--- config.mk ---
export PLATFORM = asap7
export DESIGN_NAME = gen_reg_file
export DESIGN_NICKNAME = d
export VERILOG_FILES = /design/src/rtl/gen_reg_file.sv
export SDC_FILE = /design/constraint.sdc
export NUM_CORES = 1
export LEC_CHECK = 0
export BUFFER_PORTS_ARGS = -buffer_cell BUFx2_ASAP7_75t_R
export CAP_MARGIN = 20
export CORE_AREA = 1 1 16.5 10.6
export CORNER = BC
export CTS_BUF_LIST = BUFx8_ASAP7_75t_R
export DETAILED_ROUTE_END_ITERATION = 10
export DIE_AREA = 0 0 17.5 11.6
export PLACE_DENSITY = 0.67
export SYNTH_ARGS = -nofsm -noshare
export SYNTH_HDL_FRONTEND = slang
export SYNTH_SLANG_ARGS = --single-unit
--- constraint.sdc ---
# times in ps, capacitances in fF
create_clock -name Clk -period 250 [get_ports Clk]
set_clock_uncertainty 10 [all_clocks]
set_input_delay 0 -clock Clk [delete_from_list [all_inputs] [get_ports Clk]]
set_output_delay 0 -clock Clk [all_outputs]
set_load 5 [all_outputs]
--- src/rtl/gen_reg_file.sv ---
// Bank of NREG general-purpose registers sharing one operation code, with
// per-register active-low select, two combinational read ports and sticky boundary flags.
module gen_reg_file #(
   parameter int WIDTH = 8,
   parameter int NREG  = 4,
   parameter int SAT   = 0,
   localparam int SW   = $clog2(NREG)
) (
   input  logic             Clk,
   input  logic             Rst,
   input  logic [WIDTH-1:0] I,
   input  logic [2:0]       FunSel,
   input  logic [NREG-1:0]  RegSel,
   input  logic [SW-1:0]    OutASel,
   input  logic [SW-1:0]    OutBSel,
   output logic [WIDTH-1:0] OutA,
   output logic [WIDTH-1:0] OutB,
   output logic [NREG-1:0]  Flag
);

   localparam logic [2:0] OpDec = 3'b000;
   localparam logic [2:0] OpInc = 3'b001;
   localparam logic [2:0] OpLoad = 3'b010;
   localparam logic [2:0] OpClr = 3'b011;
   localparam logic [2:0] OpShl = 3'b100;
   localparam logic [2:0] OpShr = 3'b101;
   localparam logic [2:0] OpRol = 3'b110;

   localparam logic [WIDTH-1:0] MaxVal = {WIDTH{1'b1}};

   logic [WIDTH-1:0] regs [NREG];
   logic [WIDTH:0]   stepRes [NREG];

   // Inc/dec at the boundary: returns {hitLimit, newValue}, wrapping or saturating by SAT.
   function automatic logic [WIDTH:0] incDecStep(input logic [WIDTH-1:0] v, input logic up);
      logic [WIDTH-1:0] lim;
      lim = up ? MaxVal : '0;
      if (v == lim)
         return {1'b1, (SAT != 0) ? lim : ~lim};
      return {1'b0, up ? v + WIDTH'(1) : v - WIDTH'(1)};
   endfunction

   function automatic logic [WIDTH:0] nextVal(input logic [2:0] op,
                                             input logic [WIDTH-1:0] v,
                                             input logic [WIDTH-1:0] d);
      case (op)
         OpDec:   return incDecStep(v, 1'b0);
         OpInc:   return incDecStep(v, 1'b1);
         OpLoad:  return {1'b0, d};
         OpClr:   return '0;
         OpShl:   return {v[WIDTH-1], v[WIDTH-2:0], 1'b0};
         OpShr:   return {v[0], 1'b0, v[WIDTH-1:1]};
         OpRol:   return {1'b0, v[WIDTH-2:0], v[WIDTH-1]};
         default: return {1'b0, v};
      endcase
   endfunction

   always_comb begin
      for (int k = 0; k < NREG; k++)
         stepRes[k] = nextVal(FunSel, regs[k], I);
   end

   // Flag is sticky: only a clear of that register (or reset) drops it.
   always_ff @(posedge Clk or posedge Rst) begin
      if (Rst) begin
         for (int k = 0; k < NREG; k++)
            regs[k] <= '0;
         Flag <= '0;
      end else begin
         for (int k = 0; k < NREG; k++) begin
            if (!RegSel[k]) begin
               regs[k] <= stepRes[k][WIDTH-1:0];
               if (FunSel == OpClr)
                  Flag[k] <= 1'b0;
               else if (stepRes[k][WIDTH])
                  Flag[k] <= 1'b1;
            end
         end
      end
   end

   // Out-of-range indices fall through to zero.
   always_comb begin
      OutA = '0;
      OutB = '0;
      for (int k = 0; k < NREG; k++) begin
         if (OutASel == SW'(k)) OutA = regs[k];
         if (OutBSel == SW'(k)) OutB = regs[k];
      end
   end

endmodule

==> reports/results.ini, run 1 <==
[worst_setup_path]
crit_chain = AND5x1 > AND2x2 > AND4x1 > INVx1 > AOI221x1 > BUFx2
crit_buf_inv = 2
max_stage_delay_ps = 63
worst_path_max_delay_cell = DFFASRHQNx1
criticalPathCategory = reg2reg
critical_path.startpoint_type = flip-flop
cp.required_ps = 266
critPathTopFamily = simple AND/OR/NAND/NOR gates
worstPathArrival_ps = 229
path_max_fanout = 9
worst_setup_path_end_kind = flip-flop

[logic_synthesis]
synth_seq_cells = 36
yosysWarningCount = 1
syn_area_um2 = 63.8
postSynthCellCount = 551
synth_common_cells = AO21x1 (52), BUFx2 (48), INVx1 (47), NAND2x1 (45), DFFASRHQNx1 (36)
synth_area_leader_cell = DFFASRHQNx1
ys_types = 38
synth_flop_cell = DFFASRHQNx1
yosys.area.top_type_share_pct = 21.4
synth_area_leaders = DFFASRHQNx1 (21%), AO21x1 (7.1%), NAND2x1 (6.2%)
synth_area_per_cell_um2 = 0.116
async_reset_ff_share_pct = 100
synth_seq_area_share_pct = 21.4
yosysMostFrequentCell = AO21x1

[detailed_routing]
drtPass1Iterations = 4
via_count = 5968
drtIter0Drc = 245
drcViolationCount = 0
wl_um = 1790
ant_nets = 0
vias_per_cell = 8.69
wl_per_cell_um = 2.60

[timing]
layout_min_cycle_time_ps = 214
hold_violations = 9
setup_violations = 0
maxSlewViolCount = 0
rsz0062_at_grt = false
relSlewSlack_pct = 65.5
tightest_slew_ps = 110
timing.fmax_mhz = 4680
fin_ws_ps = 36.3
setup_tns_ps = 0
hold_slack_ps = -3.94
finalCritPeriodShare_pct = 85.5

[hold_path]
hp-class = in2async

[grt]
first_global_vias = 5087
grt_pass1_wl_um = 2720
track_usage_pct = 10.5
grt_max_degree = 37
overflow = 0

[status]
violations = negative hold slack
status = complete, but fails checks

[placed_design]
dp_hpwl_um = 1340
place_congestion = 0.633
post-place-ws_ps = 45.3
io_buffers = 40

[final_layout]
drive_above_1_share_pct = 34.5
diodes = 0
nNetsFinal = 637
n_fill_cell = 758
regArea_um2 = 13.6
final_util_pct = 48.3
multiInputGateArea_um2 = 43.1
syn_to_final_growth_pct = 10.4

[cts]
cts_resized = 0
clock-sinks = 36
clk-insertion-delay-late_ps = 38
tritoncts = built
clk_pin_slew_worst_paths_ps = 14
h-tree-depth = 2
clockRootBuffer = BUFx8
cts_buffer_depth = 2
cts-buffers-inserted = 5

[die]
initial_core_util_pct = 43.7
die_w_um = 17.5
dieArea_um2 = 203
pin_count = 41
core-area_um2 = 146
row_count = 35
die_h_um = 11.6

[run]
max_cap_violations = 0

[pwr]
power_density_nw_per_um2 = 15600
p_leak_nw = 38.8
vdd_drop_max_mv = 4.32

==> per-layer routing <==
layer | track usage [%] | up-vias | wire length [um]
M1 | - | 2092 | -
M2 | 26.6 | 3231 | 663
M3 | 19.3 | 596 | 796
M4 | 3.92 | 49 | 296
M5 | 1.11 | 0 | 30
M6 | 0 | 0 | 0
M7 | 0 | - | 0
==> power by group <==
group          switching (mW)  total (mW)  internal [mW]
combinational           0.313       0.586          0.272
clock                  0.0876       0.216          0.128
sequential             0.0681       0.299          0.231
==> registers in the layout (all words and copies together), names as in the netlist <==
signal,cells
Flag,4
regs,32
==> logic make-up (layout without fill, tap and decap cells) <==
family,after synthesis,count (layout),share of synthesized area (%)
flip-flops,36,36,21.4
AND/OR/NAND/NOR,197,197,28.5
other,1,36,0.0686
buffers and inverters,109,140,11.0
XOR/XNOR,17,17,4.27
AO/OA/AOI/OAI,191,191,34.8
==> path summary, 6_finish.rpt <==
path	from	endpoint	slack [ps]	cells after the start
max	regs[27]	Flag[0]	36	6
min	Rst	regs[17]	-4	5
max reg2reg	regs[27]	Flag[0]	36	6
min reg2reg	Flag[2]	Flag[2]	33	1
max in group asynchronous	Rst	regs[0]	198	5
min in group Clk	RegSel[0]	regs[30]	1	4
==> layout by cell type (no fill, tap or decap), types with 2 or more instances in the layout <==
master       instances
AND3x1              26
AO221x1              9
AOI211x1             3
TIEHIx1             36
INVx1               47
AO21x1              52
OA22x2               4
AO22x1               2
OR5x1                7
OA222x2             15
OAI21x1             13
NAND2x1             45
XNOR2x2             15
AO32x1               6
BUFx8                7
AOI22x1              3
XOR2x2               2
AND5x1               4
OR2x2               12
OAI22x1              5
OA21x2              26
BUFx2               55
BUFx3               27
BUFx6f               2
AOI21x1             19
NOR2x1              35
AND2x2              12
DFFASRHQNx1         36
AND4x1              12
OR3x1               30
NAND3x1              3
OA211x2             32
OR4x1                9
==> cell type report <==
class / instances / area share [%]
Inverter: 48 / 3.00
Sequential cell: 36 / 19.4
Multi-Input combinational cell: 405 / 61.2
Timing Repair Buffer: 84 / 9.46
Tie cell: 36 / 2.24
Clock buffer: 7 / 1.74
Clock inverter: 1 / 0.104
Tap cell: 70 / 2.90
==> through the flow <==
step | cell area, um^2 | cells | power [mW] | hold WS, ps
2_1_floorplan | 65.3 | 586 | 0.790 | -9.49
3_3_place_gp | 68.0 | 664 | 0.868 | 8.81
3_5_place_dp | 68.0 | 664 | 0.874 | 9.05
4_1_cts | 70.4 | 687 | 1.09 | 0.142
5_1_grt | 70.4 | 687 | 1.13 | 1.76
6_report | 70.4 | 687 | 1.10 | -3.94
==> repair_timing <==
action,4_1_cts,5_1_grt
hold buffers,15,0
endpoints found under the hold margin,67,0
setup buffers,0,0
==> worst min-delay path: cells and delay by family <==
kind | cells | cell delay, ps
buf+inv | 5 | 69
Power figures use the tool's default switching activity.
==> inputs of run 2 (changes only) <==
--- a/config.mk
+++ b/config.mk
@@ -12,7 +12,7 @@
 export CTS_BUF_LIST = BUFx8_ASAP7_75t_R
 export DETAILED_ROUTE_END_ITERATION = 10
 export DIE_AREA = 0 0 17.5 11.6
-export PLACE_DENSITY = 0.67
+export PLACE_DENSITY_LB_ADDON = 0.3
 export SYNTH_ARGS = -nofsm -noshare
 export SYNTH_HDL_FRONTEND = slang
 export SYNTH_SLANG_ARGS = --single-unit
==> run 2 against run 1 <==
Effect of this change:
- sequential power about the same
- highest routed layer is now M6
- via count up 0.49%
- register-to-register slack worse by 2 ps
- critical path type unchanged
- the run still ends with negative hold slack unresolved
==> reports/results.ini, run 2 (synthesis results as in run 1) <==
[worst_setup_path]
crit_chain = AND5x1 > AND2x2 > AND4x1 > INVx1 > AOI221x1 > BUFx2  ; unchanged
worst_setup_path_end_kind = flip-flop  ; unchanged
worstPathArrival_ps = 232  ; was 229 ps
critical_path.startpoint_type = flip-flop  ; unchanged
cp.required_ps = 266  ; about the same
critPathTopFamily = simple AND/OR/NAND/NOR gates  ; unchanged
worst_path_max_delay_cell = DFFASRHQNx1  ; unchanged
max_stage_delay_ps = 64  ; was 63 ps
criticalPathCategory = reg2reg  ; unchanged
path_max_fanout = 9  ; unchanged
crit_buf_inv = 2  ; unchanged

[placed_design]
post-place-ws_ps = 44.7  ; was 45.3 ps
io_buffers = 40  ; unchanged
dp_hpwl_um = 1350  ; was 1340 um
place_congestion = 0.650  ; was 0.633
post_dp_cell_area_um2 = 68.1  ; was 68.0 um^2
dp_cells = 664  ; unchanged

[timing]
maxSlewViolCount = 0  ; unchanged
fin_ws_ps = 34.1  ; was 36.3 ps
hold_violations = 7  ; was 9
tightest_slew_ps = 111  ; was 110 ps
layout_min_cycle_time_ps = 216  ; was 214 ps
rsz0062_at_grt = false  ; unchanged
finalCritPeriodShare_pct = 86.4  ; was 85.5%
relSlewSlack_pct = 65.2  ; was 65.5%
setup_tns_ps = 0  ; unchanged
timing.fmax_mhz = 4630  ; was 4680 MHz
setup_violations = 0  ; unchanged
hold_slack_ps = -1.24  ; was -3.94 ps

[die]
row_count = 35  ; unchanged
pin_count = 41  ; unchanged
initial_core_util_pct = 43.7  ; unchanged
die_h_um = 11.6  ; unchanged
die_w_um = 17.5  ; unchanged
core-area_um2 = 146  ; unchanged
dieArea_um2 = 203  ; unchanged

[final_layout]
diodes = 0  ; unchanged
finalNonFillerCells = 686  ; was 687
multiInputGateArea_um2 = 43.1  ; unchanged
design_area_um2 = 70.3  ; was 70.4 um^2
syn_to_final_growth_pct = 10.2  ; was 10.4%
final_util_pct = 48.2  ; was 48.3%
regArea_um2 = 13.6  ; unchanged
layout_common_cells = BUFx2 (54), AO21x1 (52), INVx1 (47), NAND2x1 (45)  ; was BUFx2 (55), AO21x1 (52), INVx1 (47), NAND2x1 (45)
largest_reg_flops = 32  ; unchanged
top_register = regs  ; unchanged
n_fill_cell = 787  ; was 758
drive_above_1_share_pct = 34.4  ; was 34.5%
final_common_cell = BUFx2  ; unchanged
nNetsFinal = 636  ; was 637
top_regs = regs: 32 flops, Flag: 4 flops  ; unchanged

[cts]
clock-sinks = 36  ; unchanged
clk-insertion-delay-late_ps = 37  ; was 38 ps
clockRootBuffer = BUFx8  ; unchanged
postCtsSetupRepairBufs = 0  ; unchanged
clk_pin_slew_worst_paths_ps = 13  ; was 14 ps
cts_buffer_depth = 2  ; unchanged
tritoncts = built  ; unchanged
cts-buffers-inserted = 5  ; unchanged
h-tree-depth = 2  ; unchanged

[grt]
track_usage_pct = 10.6  ; was 10.5%
grt_pass1_wl_um = 2740  ; was 2720 um
first_global_vias = 5126  ; was 5087
grt_max_degree = 37  ; unchanged
overflow = 0  ; unchanged

[pwr]
p_total_mw = 1.08  ; was 1.10 mW
p_leak_nw = 38.7  ; was 38.8 nW
vdd_drop_max_mv = 4.48  ; was 4.32 mV
power_density_nw_per_um2 = 15400  ; was 15600 nW/um^2

[hold_path]
hp-class = in2async  ; unchanged

[detailed_routing]
wl_m3_um = 807  ; was 796 um
ant_nets = 0  ; unchanged
drcViolationCount = 0  ; unchanged
drtPass1Iterations = 4  ; unchanged
wl_m2_um = 672  ; was 663 um
wl_per_cell_um = 2.63  ; was 2.60 um
via_count = 5997  ; was 5968
vias_per_cell = 8.74  ; was 8.69
drtIter0Drc = 231  ; was 245
wl_m4_um = 289  ; was 296 um
wl_um = 1800  ; was 1790 um

[run]
max_cap_violations = 0  ; unchanged

[status]
violations = negative hold slack  ; unchanged
status = complete, but fails checks  ; unchanged

-- run 2: cell count changes in the layout (fill, tap and decap cells not counted), sizes merged --
cell  change
INV       +1
BUF       -2
-- run 2: path summary, 6_finish.rpt --
check,start,to,slack [ps],cells past startpoint
worst max-delay path,regs[27],Flag[0],34,6
worst min-delay path,Rst,Flag[0],-1,5
worst max register to register,regs[27],Flag[0],34,6
worst min register to register,Flag[2],Flag[2],32,1
max in group asynchronous,Rst,regs[3],199,5
min in group Clk,RegSel[0],regs[27],2,4
-- run 2: final cells by class --
type	instances	area share (%)
inverter	48	3.01
sequential	36	19.4
clock inverter	2	0.166
tap	70	2.90
multi-input combinational	405	61.3
timing repair buffer	83	9.46
clock buffer	6	1.49
tie	36	2.24
-- run 2: report_power, final --
part | leakage (nW) | internal (mW) | switching, mW
sequential | 4.11 | 0.231 | 0.0696
clock | 0.978 | 0.111 | 0.0842
combinational | 33.6 | 0.272 | 0.314
total | 38.7 | 0.613 | 0.468
-- run 2: per-layer routing --
layer / vias up / share of wire, % / track usage [%]
M2: 3281 / 37 / 26.4
M4: 41 / 16 / 4.29
M5: 5 / 1.6 / 1.37
M7: - / 0 / 0
M3: 580 / 45 / 19.6
M6: 0 / 0.28 / 0
M1: 2090 / - / -
-- run 2: timing repair --
item,CTS,global route
resized for setup,0,0
hold buffers,14,0
hold endpoints to repair,68,0
endpoints found under the setup margin,0,0
-- run 2: worst reg2reg max path: stages (launching register included) --
cell,delay (ps)
DFFASRHQNx1,64
AND5x1,51
AND2x2,25
AND4x1,23
INVx1,7
AOI221x1,10
BUFx2,15
==> inputs of run 3 (changes only) <==
--- a/config.mk
+++ b/config.mk
@@ -7,11 +7,13 @@
 export LEC_CHECK = 0
 export BUFFER_PORTS_ARGS = -buffer_cell BUFx2_ASAP7_75t_R
 export CAP_MARGIN = 20
-export CORE_AREA = 1 1 16.5 10.6
+export CELL_PAD_IN_SITES_DETAIL_PLACEMENT = 2
+export CELL_PAD_IN_SITES_GLOBAL_PLACEMENT = 2
+export CORE_AREA = 1 1 17.5 11.1
 export CORNER = BC
 export CTS_BUF_LIST = BUFx8_ASAP7_75t_R
 export DETAILED_ROUTE_END_ITERATION = 10
-export DIE_AREA = 0 0 17.5 11.6
+export DIE_AREA = 0 0 18.5 12.1
 export PLACE_DENSITY_LB_ADDON = 0.3
 export SYNTH_ARGS = -nofsm -noshare
 export SYNTH_HDL_FRONTEND = slang
==> run 3 against run 2 <==
Effect of this change:
- the flow still finishes with violations (negative hold slack)
- critical endpoint unchanged
- core utilization shrank 5.3 points
- sequential share of layout area decreased by 0.060 points
- clock power rose by 7%
- count of clock-buffer cells in the layout increased by 1
- wire length is 18% higher
- hold slack improved by 0.43 ps
- cell count increased by 0.58%
==> reports/results.ini, run 3 (synthesis results as in run 1) <==
[run]
max_cap_violations = 0  ; unchanged

[pwr]
vdd_drop_max_mv = 4.57  ; was 4.48 mV
p_total_mw = 1.10  ; was 1.08 mW
power_density_nw_per_um2 = 15700  ; was 15400 nW/um^2
p_leak_nw = 38.8  ; was 38.7 nW

[grt]
overflow = 0  ; unchanged
first_global_vias = 5610  ; was 5126
grt_pass1_wl_um = 3200  ; was 2740 um
grt_max_degree = 37  ; unchanged
track_usage_pct = 11.4  ; was 10.6%

[final_layout]
diodes = 0  ; unchanged
top_register = regs  ; unchanged
drive_above_1_share_pct = 34.4  ; unchanged
regArea_um2 = 13.6  ; unchanged
nNetsFinal = 637  ; was 636
layout_common_cells = BUFx2 (53), AO21x1 (52), INVx1 (47), NAND2x1 (45)  ; was BUFx2 (54), AO21x1 (52), INVx1 (47), NAND2x1 (45)
syn_to_final_growth_pct = 10.5  ; was 10.2%
final_common_cell = BUFx2  ; unchanged
n_fill_cell = 1097  ; was 787
multiInputGateArea_um2 = 43.1  ; unchanged
top_regs = regs: 32 flops, Flag: 4 flops  ; unchanged
largest_reg_flops = 32  ; unchanged

[status]
status = complete, but fails checks  ; unchanged
violations = negative hold slack  ; unchanged

[die]
core-area_um2 = 165  ; was 146 um^2
dieArea_um2 = 224  ; was 203 um^2
die_w_um = 18.5  ; was 17.5 um
pin_count = 41  ; unchanged
row_count = 37  ; was 35
die_h_um = 12.1  ; was 11.6 um
initial_core_util_pct = 38.8  ; was 43.7%

[worst_setup_path]
critPathTopFamily = simple AND/OR/NAND/NOR gates  ; unchanged
regToRegSetupSlack_ps = 33  ; was 34 ps
worst_setup_path_end_kind = flip-flop  ; unchanged
worst_path_max_delay_cell = DFFASRHQNx1  ; unchanged
critical_path.startpoint_type = flip-flop  ; unchanged
worstPathArrival_ps = 232  ; about the same
crit_chain = AND5x1 > AND2x2 > AND4x1 > INVx1 > AOI221x1 > BUFx2  ; unchanged
cp.required_ps = 265  ; was 266 ps
path_max_fanout = 9  ; unchanged
max_stage_delay_ps = 63  ; was 64 ps
crit_buf_inv = 2  ; unchanged
worstRegToRegCells = 6  ; unchanged
criticalPathCategory = reg2reg  ; unchanged
r2r_start = regs[27]  ; unchanged
path_depth = 6  ; unchanged
worstReg2RegEnd = Flag[0]  ; unchanged

[cts]
cts_buffer_depth = 2  ; unchanged
clockRootBuffer = BUFx8  ; unchanged
h-tree-depth = 2  ; unchanged
tritoncts = built  ; unchanged
clock-sinks = 36  ; unchanged
clk_pin_slew_worst_paths_ps = 14  ; was 13 ps
cts-buffers-inserted = 5  ; unchanged
clk-insertion-delay-late_ps = 38  ; was 37 ps
postCtsSetupRepairBufs = 0  ; unchanged

[timing]
layout_min_cycle_time_ps = 217  ; was 216 ps
finalCritPeriodShare_pct = 86.9  ; was 86.4%
setup_tns_ps = 0  ; unchanged
relSlewSlack_pct = 62.3  ; was 65.2%
rsz0062_at_grt = false  ; unchanged
tightest_slew_ps = 121  ; was 111 ps
hold_violations = 6  ; was 7
setup_violations = 0  ; unchanged
timing.fmax_mhz = 4600  ; was 4630 MHz
maxSlewViolCount = 0  ; unchanged
fin_ws_ps = 32.8  ; was 34.1 ps
hold_slack_ps = -0.810  ; was -1.24 ps

[detailed_routing]
wl_um = 2120  ; was 1800 um
drtIter0Drc = 175  ; was 231
ant_nets = 0  ; unchanged
via_count = 6001  ; was 5997
drcViolationCount = 0  ; unchanged
wl_per_cell_um = 3.07  ; was 2.63 um
drtPass1Iterations = 4  ; unchanged
vias_per_cell = 8.70  ; was 8.74

[placed_design]
dp_hpwl_um = 1610  ; was 1350 um
post-place-ws_ps = 38.9  ; was 44.7 ps
place_congestion = 0.618  ; was 0.650
io_buffers = 40  ; unchanged

[hold_path]
whs_endpoint = regs[0]
hp-start = RegSel[3]
hp-class = in2reg  ; was in2async
hold-path-cell-count = 4

## run 3: cell count changes in the layout (fill, tap and decap cells not counted), sizes merged
cell | before | now
BUF | 89 | 91
INV | 50 | 48
## run 3: layer usage
| layer | wire length (um) | vias up | global-route usage [%] |
|---|---|---|---|
| M4 | 228 | 54 | 3.57 |
| M6 | 0 | 0 | 0 |
| M1 | - | 2091 | - |
| M5 | 32 | 0 | 1.31 |
| M2 | 853 | 3437 | 28.3 |
| M7 | 0 | - | 0 |
| M3 | 1010 | 419 | 22.1 |
## run 3: final cells by class
cell class	instances	share of cell area, %
multi-input combinational	405	61.1
sequential	36	19.4
timing repair buffer	84	9.49
inverter	48	3.00
tap	74	3.06
tie	36	2.23
clock buffer	7	1.74
## run 3: how the worst max path moves through the flow
| stage | to | start | slack [ps] |
|---|---|---|---|
| finish | Flag[0] | regs[27] | 33 |
| global route | Flag[0] | regs[27] | 25 |
| CTS | Flag[0] | regs[27] | 32 |
| detailed placement | Flag[2] | regs[12] | 39 |
| global placement | Flag[2] | regs[12] | 44 |
| floorplan | Flag[2] | regs[10] | 39 |
## run 3: what timing repair did
action	in CTS	in global routing
hold buffers	13	0
resized for setup	0	0
endpoints found under the hold margin	65	0
## run 3: power breakdown
group / switching [mW] / internal (mW) / leakage [nW]
sequential: 0.0677 / 0.231 / 4.11
clock: 0.0815 / 0.126 / 1.07
combinational: 0.325 / 0.274 / 33.7
total: 0.474 / 0.631 / 38.8
## run 3: tightest hold or removal path, delay by kind of cell
| family | cells | cell delay [ps] |
|---|---|---|
| AOI/OAI and AO/OA | 2 | 33 |
| buffers and inverters | 2 | 26 |
## run 3: per-stage QoR
step	std cells	cell area (um^2)	hold slack [ps]	utilization, %
after detailed placement	670	68.3	11.9	41.5
after global placement	670	68.3	9.38	41.5
final	690	70.5	-0.810	42.8
after CTS	690	70.5	0.0616	42.8
after global routing	690	70.5	0.598	42.8
after floorplan	586	65.3	-9.49	-
